===== config.mk =====
export PLATFORM = asap7
export DESIGN_NAME = tdm_demux
export DESIGN_NICKNAME = d
export VERILOG_FILES = /design/src/rtl/tdm_pkg.sv /design/src/rtl/tdm_deser.sv /design/src/rtl/tdm_demux.sv
export SDC_FILE = /design/constraint.sdc
export NUM_CORES = 1
export LEC_CHECK = 0
export BUFFER_PORTS_ARGS = -buffer_cell BUFx2_ASAP7_75t_R
export CAP_MARGIN = 20
export CORE_MARGIN = 0.5
export CORE_UTILIZATION = 52
export CORNER = WC
export CTS_BUF_LIST = BUFx4_ASAP7_75t_R BUFx8_ASAP7_75t_R
export CTS_CLUSTER_SIZE = 12
export DETAILED_ROUTE_END_ITERATION = 10
export PLACE_DENSITY = 0.79
export SETUP_SLACK_MARGIN = 40.0
export SLEW_MARGIN = 20
export SYNTH_ARGS = -nofsm -noshare
export SYNTH_HDL_FRONTEND = slang
export SYNTH_SLANG_ARGS = --single-unit

===== constraint.sdc =====
# times in ps, capacitances in fF
create_clock -name CLK -period 389 [get_ports CLK]
set_clock_uncertainty 5 [all_clocks]
set_input_delay 38.9 -clock CLK [delete_from_list [all_inputs] [get_ports CLK]]
set_output_delay 38.9 -clock CLK [all_outputs]
set_load 1 [all_outputs]

===== src/rtl/tdm_pkg.sv =====
// Shared types and default sizing for the TDM demultiplexer.
package tdm_pkg;

    typedef enum logic [1:0] {
        HUNT       = 2'd0,
        RECV       = 2'd1,
        SYNC_CHECK = 2'd2
    } tdm_state_e;

    localparam int DEF_NUM_CH = 4;
    localparam int DEF_WIDTH  = 8;

endpackage


===== src/rtl/tdm_deser.sv =====
// MSB-first shift-in register; clear restarts the word with the incoming bit.
module tdm_deser #(
    parameter int WIDTH = 8
) (
    input  logic             clk_i,
    input  logic             rst_ni,
    input  logic             en_i,
    input  logic             clr_i,
    input  logic             bit_i,
    output logic [WIDTH-1:0] next_o
);

    logic [WIDTH-1:0] word_q;

    // next_o is the word as it stands once this beat is shifted in
    always_comb begin
        if (clr_i) begin
            next_o = {{(WIDTH-1){1'b0}}, bit_i};
        end else begin
            next_o = {word_q[WIDTH-2:0], bit_i};
        end
    end

    always_ff @(posedge clk_i) begin
        if (!rst_ni) begin
            word_q <= '0;
        end else if (en_i) begin
            word_q <= next_o;
        end
    end

endmodule


===== src/rtl/tdm_demux.sv =====
// Serial TDM frame demultiplexer: hunts for frame sync, deserialises each slot
// into its own word register and flags framing violations.
module tdm_demux
    import tdm_pkg::*;
#(
    parameter int NUM_CH = DEF_NUM_CH,
    parameter int WIDTH  = DEF_WIDTH
) (
    input  logic                    CLK,
    input  logic                    RST_N,
    input  logic                    IN_DATA,
    input  logic                    IN_VALID,
    input  logic                    FRAME_SYNC,
    output logic [NUM_CH*WIDTH-1:0] CH_DATA,
    output logic [NUM_CH-1:0]       CH_VALID,
    output logic                    LOCKED,
    output logic                    FRAME_ERR,
    output tdm_state_e              DBG_STATE
);

    localparam int BW = (WIDTH > 1) ? $clog2(WIDTH) : 1;
    localparam int SW = $clog2(NUM_CH);
    localparam logic [BW-1:0] LAST_BIT  = BW'(WIDTH - 1);
    localparam logic [SW-1:0] LAST_SLOT = SW'(NUM_CH - 1);

    tdm_state_e state_q, state_d;

    logic [BW-1:0]           bit_cnt_q, bit_cnt_d;
    logic [SW-1:0]           slot_cnt_q, slot_cnt_d;
    logic [NUM_CH*WIDTH-1:0] ch_data_q;
    logic [NUM_CH-1:0]       ch_valid_q, ch_valid_d;
    logic                    frame_err_q, frame_err_d;
    logic                    locked_q;

    logic                    accept;
    logic                    restart;
    logic                    word_done;
    logic [BW-1:0]           pos_bit;
    logic [SW-1:0]           pos_slot;
    logic [WIDTH-1:0]        word_next;

    tdm_deser #(.WIDTH(WIDTH)) u_deser (
        .clk_i  (CLK),
        .rst_ni (RST_N),
        .en_i   (accept),
        .clr_i  (restart),
        .bit_i  (IN_DATA),
        .next_o (word_next)
    );

    always_ff @(posedge CLK) begin
        if (!RST_N) begin
            state_q <= HUNT;
        end else begin
            state_q <= state_d;
        end
    end

    always_comb begin
        state_d = state_q;
        if (IN_VALID) begin
            case (state_q)
                HUNT: begin
                    if (FRAME_SYNC) state_d = RECV;
                end
                RECV: begin
                    if (word_done && pos_slot == LAST_SLOT) state_d = SYNC_CHECK;
                end
                SYNC_CHECK: begin
                    state_d = FRAME_SYNC ? RECV : HUNT;
                end
                default: state_d = HUNT;
            endcase
        end
    end

    // A sync beat always becomes slot 0 bit 0, whatever position the counters held.
    always_comb begin
        restart     = IN_VALID && FRAME_SYNC;
        accept      = IN_VALID && (FRAME_SYNC || state_q == RECV);
        pos_bit     = restart ? '0 : bit_cnt_q;
        pos_slot    = restart ? '0 : slot_cnt_q;
        word_done   = accept && (pos_bit == LAST_BIT);
        ch_valid_d  = word_done ? (NUM_CH'(1) << pos_slot) : '0;
        frame_err_d = IN_VALID &&
                      ((state_q == RECV && FRAME_SYNC &&
                        (bit_cnt_q != '0 || slot_cnt_q != '0)) ||
                       (state_q == SYNC_CHECK && !FRAME_SYNC));
        bit_cnt_d   = bit_cnt_q;
        slot_cnt_d  = slot_cnt_q;
        if (accept) begin
            bit_cnt_d  = word_done ? '0 : pos_bit + BW'(1);
            slot_cnt_d = word_done ? pos_slot + SW'(1) : pos_slot;
        end
    end

    always_ff @(posedge CLK) begin
        if (!RST_N) begin
            bit_cnt_q   <= '0;
            slot_cnt_q  <= '0;
            ch_data_q   <= '0;
            ch_valid_q  <= '0;
            frame_err_q <= 1'b0;
            locked_q    <= 1'b0;
        end else begin
            bit_cnt_q   <= bit_cnt_d;
            slot_cnt_q  <= slot_cnt_d;
            ch_valid_q  <= ch_valid_d;
            frame_err_q <= frame_err_d;
            locked_q    <= (state_d != HUNT);
            for (int k = 0; k < NUM_CH; k++) begin
                if (ch_valid_d[k]) ch_data_q[k*WIDTH +: WIDTH] <= word_next;
            end
        end
    end

    assign CH_DATA   = ch_data_q;
    assign CH_VALID  = ch_valid_q;
    assign LOCKED    = locked_q;
    assign FRAME_ERR = frame_err_q;
    assign DBG_STATE = state_q;

endmodule

==> impl_results.md, run 1 <==
- Post-Place Cells: 363
- Worst path slowest cell: DFFHQNx1
- Req. time, crit path: 465 ps
- TritonCTS buffer count: 5
- Setup crit end kind: flip-flop
- Post-Synthesis Cells: 276
- Synth Register Bits: 52
- Global-route wire length before repair: 1.013 mm
- Share of cells above drive strength 1: 37.14%
- Lkg Pwr: 533.9 nW
- Fin Setup TNS: 0 ps
- CTS H-tree lvls: 2
- Status: completed
- Clk sinks: 52
- Period utilisation layout: 96.26%
- Post-synthesis sequential area ratio: 44.43%
- Pwr dens: 5322 nW/um^2
- Peak VDD IR: 1.862 mV
- GRT Residual Overflow: 0
- DRC: 0
- I/O pin total: 45
- Synth warnings: 1
- Top cell type's share of synthesized area: 44.43%
- Netlist cell types: 25
- Die Y-Extent: 9.101 um
- Largest net degree at the start of global routing: 30
- Critical path cell sequence: OR2x2, OR5x1, OR4x2, OA211x2
- FMAX: 2671 MHz
- Initial Util: 54.18%
- Pre-Repair DR Iteration Count: 3
- Synth area leaders: DFFHQNx1, AO21x1, OA211x2
- Min Clock Period, post-route: 374.4 ps
- Ys flop type: DFFHQNx1
- Rows: 29
- Area added between synthesis and finish: 13.03%
- Vias/cell: 6.472
- Total routed wirelength: 616 um
- Hold slack: 13.83 ps
- CTS root buf: BUFx4
- Arr. time, crit path: 450 ps
- CP peak stage delay: 100 ps
- Unrepaired setup endpoints after global routing: true
- Power consumption: 205.3 uW
- Routability Congestion: 0.5193
- Post-synth top area cell: DFFHQNx1
- Final cell count without fillers: 373
- Worst slew margin: 59.99%
- Async set-reset flop share out of synthesis: 0%
- Die ar.: 82.83 um^2
- Max cap viols: 0
- # setup viols final: 0
- Vias in the first global route: 2,234
- Final net count: 320
- Worst-path clk slew: 40 ps
- Final Hold Fails: 0
- Setup CP Type: reg -> reg
- Worst skew pair latency: 83 ps
- Utilization after layout: 61.24%
- Core ar.: 63.00 um^2
- CTS tree: done
- Mean post-synth cell area: 0.1237 um^2
- DRT antenna net count: 0
- CP Max Fanout: 8
- Most frequent cells in the layout: BUFx2, DFFHQNx1, INVx1
- Startpoint Class: flip-flop
- Slew Viols, Final: 0
- Mapped Nets: 281
- Most common cell after layout, fill and taps aside: BUFx2
- Die Wd: 9.101 um
- GRT Util Overall: 9.853%
- Mapped cell area: 34.13 um^2
- Starting DRT DRC Count: 59
- Hold WC Path Type: in -> reg
- IO buf count: 44
- Clock Tree Buf Depth: 2
- Via count: 2,414
- N_diodes: 0
- Worst slew pin tran: 128.0 ps
- WL/cell: 1.651 um
- Final HPWL DP: 461.8 um
-- routing by layer --
layer  track usage, %  routed length [um]
M5              2.091                  16
M6                  0                   0
M4              3.141                  51
M2              22.64                 244
M3              19.86                 305
M7                  0                   0
-- path summary, 6_finish.rpt --
path                                  start                        end  slack [ps]  cells after the start
setup / recovery  bit_cnt_q[0]$_SDFFE_PN0P_   CH_DATA[22]$_SDFFE_PN0P_          15                      4
hold / removal                        RST_N  bit_cnt_q[0]$_SDFFE_PN0P_          14                      2
setup reg to reg  bit_cnt_q[0]$_SDFFE_PN0P_   CH_DATA[22]$_SDFFE_PN0P_          15                      4
hold reg to reg     CH_DATA[4]$_SDFFE_PN0P_    CH_DATA[4]$_SDFFE_PN0P_         109                      3
-- area by class of cell --
type,instances,area [um^2]
fillers,381,24.42
repair buffers,62,4.695
inverters,54,2.420
flip-flops and latches,52,15.16
multi-input cells,140,13.95
clock buffers,5,0.5103
clock inverters,2,0.1458
well taps,58,1.691
-- stage by stage --
stage          setup slack [ps]  area (um^2)
4_1_cts                   16.32        38.55
5_1_grt                   10.38        38.58
3_5_place_dp              7.942        37.47
3_3_place_gp              12.72        37.47
2_1_floorplan            -27.85        34.34
6_report                  14.56        38.58
-- registers in the layout, summed over array words and instances, names as in the netlist --
register / flops
CH_DATA: 32
CH_VALID: 4
DBG_STATE: 2
FRAME_ERR: 1
LOCKED: 1
bit_cnt_q: 3
slot_cnt_q: 2
u_deser.word_q: 7
-- kinds of logic after synthesis --
kind of cell,Yosys count,synth area share (%)
buffers and inverters,84,15.51
XOR/XNOR,3,1.410
AND/OR/NAND/NOR,74,20.12
AO/OA/AOI/OAI,63,18.54
flip-flops,52,44.43
-- power by group --
part / switching [mW] / internal, mW / total [mW]
sequential: 0.00212 / 0.127 / 0.129
clock: 0.0371 / 0.0200 / 0.0571
combinational: 0.0103 / 0.00841 / 0.0191
total: 0.0495 / 0.155 / 0.205
-- synth_stat cells (2+ instances only) --
cell and instances:
XNOR2x2 3, INVx1 51, OR3x1 4, AO21x1 34, NAND2x1 8, AND3x1 22
INVx2 2, AND5x1 3, OR2x2 2, OR5x1 3, DFFHQNx1 52, OAI21x1 3
BUFx3 2, NOR2x1 13, AND4x1 7, BUFx2 19, OA211x2 23, BUFx6f 9
OA21x2 2, AND2x2 8, OR4x1 2
-- worst max-delay path: cells and delay by family, from the launching register on --
| family | cells | cell delay [ps] |
|---|---|---|
| compound gates | 1 | 57 |
| simple gates | 3 | 210 |
| flops | 1 | 100 |
-- repair_timing --
action	CTS	global route
gates cloned	0	0
hold buffers	2	0
setup endpoints to repair	37	42
setup buffers	1	0
gates resized for setup	3	2
hold endpoints to repair	2	0
pin swaps	6	11
Power figures use the tool's default switching activity.
==> inputs of run 2 (changes only) <==
CORE_MARGIN = default   (was 0.5)
GPL_TIMING_DRIVEN = 0   (was default)
clock period = 310 ps   (was 389 ps; I/O delays follow)
==> impl_results.md, run 2 (synthesis results as in run 1) <==
- Pre-Repair DR Iteration Count: 2 (-1)
- Unrepaired setup endpoints after global routing: true
- GRT Residual Overflow: 0 (unchanged)
- TritonCTS buffer count: 5 (unchanged)
- Pwr dens: 6177 nW/um^2 (+16%)
- Worst slew margin: 58.93% (-1.1 points)
- Slew Viols, Final: 0 (unchanged)
- Worst skew pair latency: 85 ps (+3 ps)
- Failing checks: setup timing
- Arr. time, crit path: 467 ps (+17 ps)
- WL/cell: 1.921 um (+16%)
- Hold path cells: 3 (+1)
- Req. time, crit path: 370 ps (-94 ps)
- # setup viols final: 53 (+53)
- Reg2reg start: bit_cnt_q[0]$_SDFFE_PN0P_
- Worst slew pin tran: 131.4 ps (+3.383 ps)
- Period utilisation layout: 131.1% (+35 points)
- Worst-path clk slew: 46 ps (+6 ps)
- IO buf count: 41 (-6.8%)
- Die Wd: 10.10 um (+11%)
- Hold WC Path Type: in -> reg
- Final cell count without fillers: 420 (+13%)
- Final HPWL DP: 468.6 um (+1.5%)
- Post-Place Cells: 375 (+3.3%)
- Die ar.: 102.0 um^2 (+23%)
- CTS root buf: BUFx4
- Max Used Layer: M5
- Number of flip-flops in the largest register: 32 (unchanged)
- Total routed wirelength: 807 um (+31%)
- Vias/cell: 6.650 (+2.8%)
- Status: complete, but fails checks
- I/O pin total: 45 (unchanged)
- Initial Util: 54.18% (unchanged)
- Worst reg-to-reg path cell count: 6 (+2)
- N_diodes: 0 (unchanged)
- Global-route wire length before repair: 1.194 mm (+18%)
- Rows: 29 (unchanged)
- Min Clock Period, post-route: 406.5 ps (+32.06 ps)
- Fin Setup TNS: -3672 ps (-3672 ps)
- DRT antenna net count: 0 (unchanged)
- Largest net degree at the start of global routing: 18 (-40%)
- Most common cell after layout, fill and taps aside: BUFx2
- Final net count: 366 (+14%)
- WL M4: 93 um (+82%)
- Routability Congestion: 0.5354 (+3.1%)
- Starting DRT DRC Count: 27 (-54%)
- Clock Tree Buf Depth: 2 (unchanged)
- Area added between synthesis and finish: 33.36%
- Final WS setup: -96.50 ps (-111.1 ps)
- Lkg Pwr: 745.1 nW (+40%)
- Vias in the first global route: 2,564 (+15%)
- Min-delay src: IN_VALID
- Utilization after layout: 72.25% (+11 points)
- CP Max Fanout: 10 (+2)
- GRT Util Overall: 9.306% (-0.55 points)
- Max cap viols: 0 (unchanged)
- Power consumption: 281.2 uW (+37%)
- M3 wire length: 400 um (+31%)
- Die Y-Extent: 10.10 um (+11%)
- Most frequent cells in the layout: BUFx2, DFFHQNx1, INVx1
- Via count: 2,793 (+16%)
- Final Cell Area: 45.52 um^2 (+18%)
- Final Hold Fails: 0 (unchanged)
- Core ar.: 63.00 um^2 (unchanged)
- M2 wire length: 276 um (+13%)
- Startpoint Class: flip-flop
- Clk sinks: 52 (unchanged)
- Worst Setup SP: bit_cnt_q[0]$_SDFFE_PN0P_
- Setup crit end kind: flip-flop
- Share of cells above drive strength 1: 47.51% (+10 points)
- Setup CP Type: reg -> reg
- Peak VDD IR: 2.475 mV (+33%)
- Post-Place Cell Area: 39.95 um^2 (+6.6%)
- DRC: 0 (unchanged)
- CTS H-tree lvls: 2 (unchanged)
- FMAX: 2460 MHz (-7.9%)
- CTS tree: done
run 2: worst max-delay path, cell delays in order, from the launching register on:
cell,delay [ps]
DFFHQNx1,93
BUFx3,41
OR4x1,69
OR4x1,69
BUFx6f,38
NOR2x2,32
AO21x1,36
run 2: stage by stage:
step	setup slack (ps)	hold slack, ps
2_1_floorplan	-104.4	57.96
3_3_place_gp	-122.6	60.73
3_5_place_dp	-123.9	60.89
4_1_cts	-80.96	2.613
5_1_grt	-98.65	3.097
6_report	-96.50	4.481
run 2: what timing repair did:
action	in CTS	in global routing
setup buffers	21	9
endpoints found under the setup margin	53	55
endpoints found under the hold margin	6	0
cloned	4	0
pin swaps	33	22
hold buffers	3	0
resized for setup	35	18
run 2: final cells by class:
cell class	instances	area, um^2
inverter	54	2.595
clock buffer	5	0.5103
timing repair buffer	77	6.794
multi-input combinational	141	14.80
sequential	52	15.16
tap	58	1.691
clock inverter	3	0.4666
buffer	30	3.499
fill	328	17.48
run 2: final timing paths:
check,slack (ps),end
worst max-delay path,-96,CH_DATA[14]$_SDFFE_PN0P_
worst max register to register,-96,CH_DATA[14]$_SDFFE_PN0P_
worst min register to register,107,CH_DATA[11]$_SDFFE_PN0P_
worst min-delay path,4,CH_VALID[3]$_SDFF_PN0_
run 2: routing by layer:
metal / vias to the layer above / global-route usage [%]
M1: 1069 / -
M2: 1469 / 19.51
M3: 213 / 19.63
M4: 42 / 2.920
M5: 0 / 3.043
M6: 0 / 0
M7: - / 0
run 2: report_power, final:
group	switching, mW	internal [mW]	total (mW)
sequential	0.00231	0.159	0.161
clock	0.0530	0.0271	0.0801
combinational	0.0187	0.0203	0.0396
==> inputs of run 3 (changes only) <==
GPL_TIMING_DRIVEN = default   (was 0)
HOLD_SLACK_MARGIN = 10.0   (was default)
==> impl_results.md, run 3 (synthesis results as in run 1) <==
- Die Wd: 10.10 um (unchanged)
- Initial Util: 54.18% (unchanged)
- CP Max Fanout: 5 (-5)
- Pre-Repair DR Iteration Count: 2 (unchanged)
- Hold slack: 12.48 ps (+8.001 ps)
- IO buf count: 44 (+7.3%)
- GRT Residual Overflow: 0 (unchanged)
- Die Y-Extent: 10.10 um (unchanged)
- DRC: 0 (unchanged)
- I/O pin total: 45 (unchanged)
- Worst reg-to-reg path cell count: 5 (-1)
- Hold WC Path Type: in -> reg
- Setup crit end kind: flip-flop
- Final Hold Fails: 0 (unchanged)
- Hold endpoint: bit_cnt_q[0]$_SDFFE_PN0P_
- FMAX: 2635 MHz (+7.1%)
- Status: complete, but fails checks
- Die ar.: 102.0 um^2 (unchanged)
- Share of cells above drive strength 1: 43.40% (-4.1 points)
- Most frequent cells in the layout: BUFx2, DFFHQNx1, INVx1
- Most common cell after layout, fill and taps aside: BUFx2
- Area added between synthesis and finish: 24.65%
- Min Clock Period, post-route: 379.5 ps (-27.00 ps)
- Arr. time, crit path: 461 ps (-6 ps)
- N_diodes: 0 (unchanged)
- Clock Tree Buf Depth: 2 (unchanged)
- Reg2reg start: bit_cnt_q[0]$_SDFFE_PN0P_
- Startpoint Class: flip-flop
- Routability Congestion: 0.5211 (-2.7%)
- Final Cell Area: 42.54 um^2 (-6.5%)
- Hold path cells: 3 (unchanged)
- Post-Place Cell Area: 39.51 um^2 (-1.1%)
- Final WS setup: -69.50 ps (+27.00 ps)
- Number of flip-flops in the largest register: 32 (unchanged)
- Lkg Pwr: 633.4 nW (-15%)
- Failing checks: setup timing
- R2r setup slk: -69 ps (+27 ps)
- Rows: 29 (unchanged)
- Max cap viols: 0 (unchanged)
- DRT antenna net count: 0 (unchanged)
- Total routed wirelength: 701 um (-13%)
- Starting DRT DRC Count: 49 (+81%)
- TritonCTS buffer count: 5 (unchanged)
- Worst slew pin tran: 112.3 ps (-19.13 ps)
- Largest net degree at the start of global routing: 21 (+3)
- GRT Util Overall: 8.590% (-0.72 points)
- Min-delay src: IN_VALID
- Setup CP Type: reg -> reg
- Final net count: 345 (-5.7%)
- Core ar.: 63.00 um^2 (unchanged)
- CTS H-tree lvls: 2 (unchanged)
- Via count: 2,656 (-4.9%)
- Req. time, crit path: 392 ps (+22 ps)
- Final HPWL DP: 479.9 um (+2.4%)
- Vias in the first global route: 2,368 (-7.6%)
- CTS root buf: BUFx4
- CTS tree: done
- Clk sinks: 52 (unchanged)
- Unrepaired setup endpoints after global routing: true
- # setup viols final: 47 (-11%)
- Slew Viols, Final: 0 (unchanged)
- Worst-path clk slew: 48 ps (+2 ps)
- Vias/cell: 6.657 (about the same)
- Worst skew pair latency: 87 ps (about the same)
- Pwr dens: 6545 nW/um^2 (+6.0%)
- Utilization after layout: 67.53% (-4.7 points)
- Worst slew margin: 64.91% (+6.0 points)
- Global-route wire length before repair: 1.117 mm (-6.4%)
- Fin Setup TNS: -2366 ps (+1306 ps)
- R2R Path End: CH_DATA[9]$_SDFFE_PN0P_
- Peak VDD IR: 2.686 mV (+8.5%)
- Period utilisation layout: 122.4% (-8.7 points)
- WL/cell: 1.757 um (-8.6%)
## run 3: cell types whose count changed in the layout (fill, tap and decap cells not counted), moves of 2 or more
cell	change
BUFx2	+2
NAND2x1	+2
BUFx4f	-2
NAND2x2	-2
BUFx6f	-10
BUFx12f	-2
BUFx3	-10
## run 3: timing repair
action,in CTS,in global routing
gates cloned,2,1
resized for setup,20,4
pin swaps,10,11
endpoints found under the setup margin,54,57
setup buffers,5,4
hold endpoints to repair,4,0
hold buffers,2,0
## run 3: metrics by stage
stage          instances  total power [mW]  setup WS [ps]
2_1_floorplan        276            0.1913         -104.4
3_3_place_gp         377            0.1967         -51.08
3_5_place_dp         377            0.1970         -55.40
4_1_cts              394            0.2780         -60.62
5_1_grt              399            0.2849         -72.67
6_report             399            0.2785         -69.50
## run 3: how the worst max path moves through the flow
stage,slack [ps],start,end,cells after the start
after floorplan,-104,bit_cnt_q[0]$_SDFFE_PN0P_,CH_DATA[21]$_SDFFE_PN0P_,5
after global routing,-73,bit_cnt_q[0]$_SDFFE_PN0P_,CH_DATA[1]$_SDFFE_PN0P_,5
after detailed placement,-55,bit_cnt_q[0]$_SDFFE_PN0P_,CH_DATA[31]$_SDFFE_PN0P_,4
after global placement,-51,bit_cnt_q[0]$_SDFFE_PN0P_,CH_DATA[23]$_SDFFE_PN0P_,4
final,-69,bit_cnt_q[0]$_SDFFE_PN0P_,CH_DATA[9]$_SDFFE_PN0P_,5
after CTS,-61,bit_cnt_q[0]$_SDFFE_PN0P_,CH_DATA[9]$_SDFFE_PN0P_,5
## run 3: power breakdown
| part | switching [mW] | internal [mW] |
|---|---|---|
| clock | 0.0544 | 0.0284 |
| sequential | 0.00232 | 0.159 |
| combinational | 0.0163 | 0.0174 |
| total | 0.0730 | 0.205 |
## run 3: final cells by class
cell class              instances  area, um^2
clock buffers                   5      0.5103
flip-flops and latches         52       15.16
well taps                      58       1.691
clock inverters                 3      0.5249
repair buffers                 85       7.348
fillers                       325       20.46
inverters                      54       2.581
multi-input cells             142       14.73
## run 3: critical path: stages (launching register included)
cell      delay, ps
DFFHQNx1        100
OR4x1            75
OR4x1            72
BUFx2            44
OA211x2          49
AO21x1           34
## run 3: layer usage
layer,global-route usage [%],wire length [um],vias to the layer above
M1,-,-,1029
M5,2.663,24,0
M6,0,0,0
M3,17.45,348,179
M4,2.798,76,29
M7,0,0,-
M2,18.82,251,1419
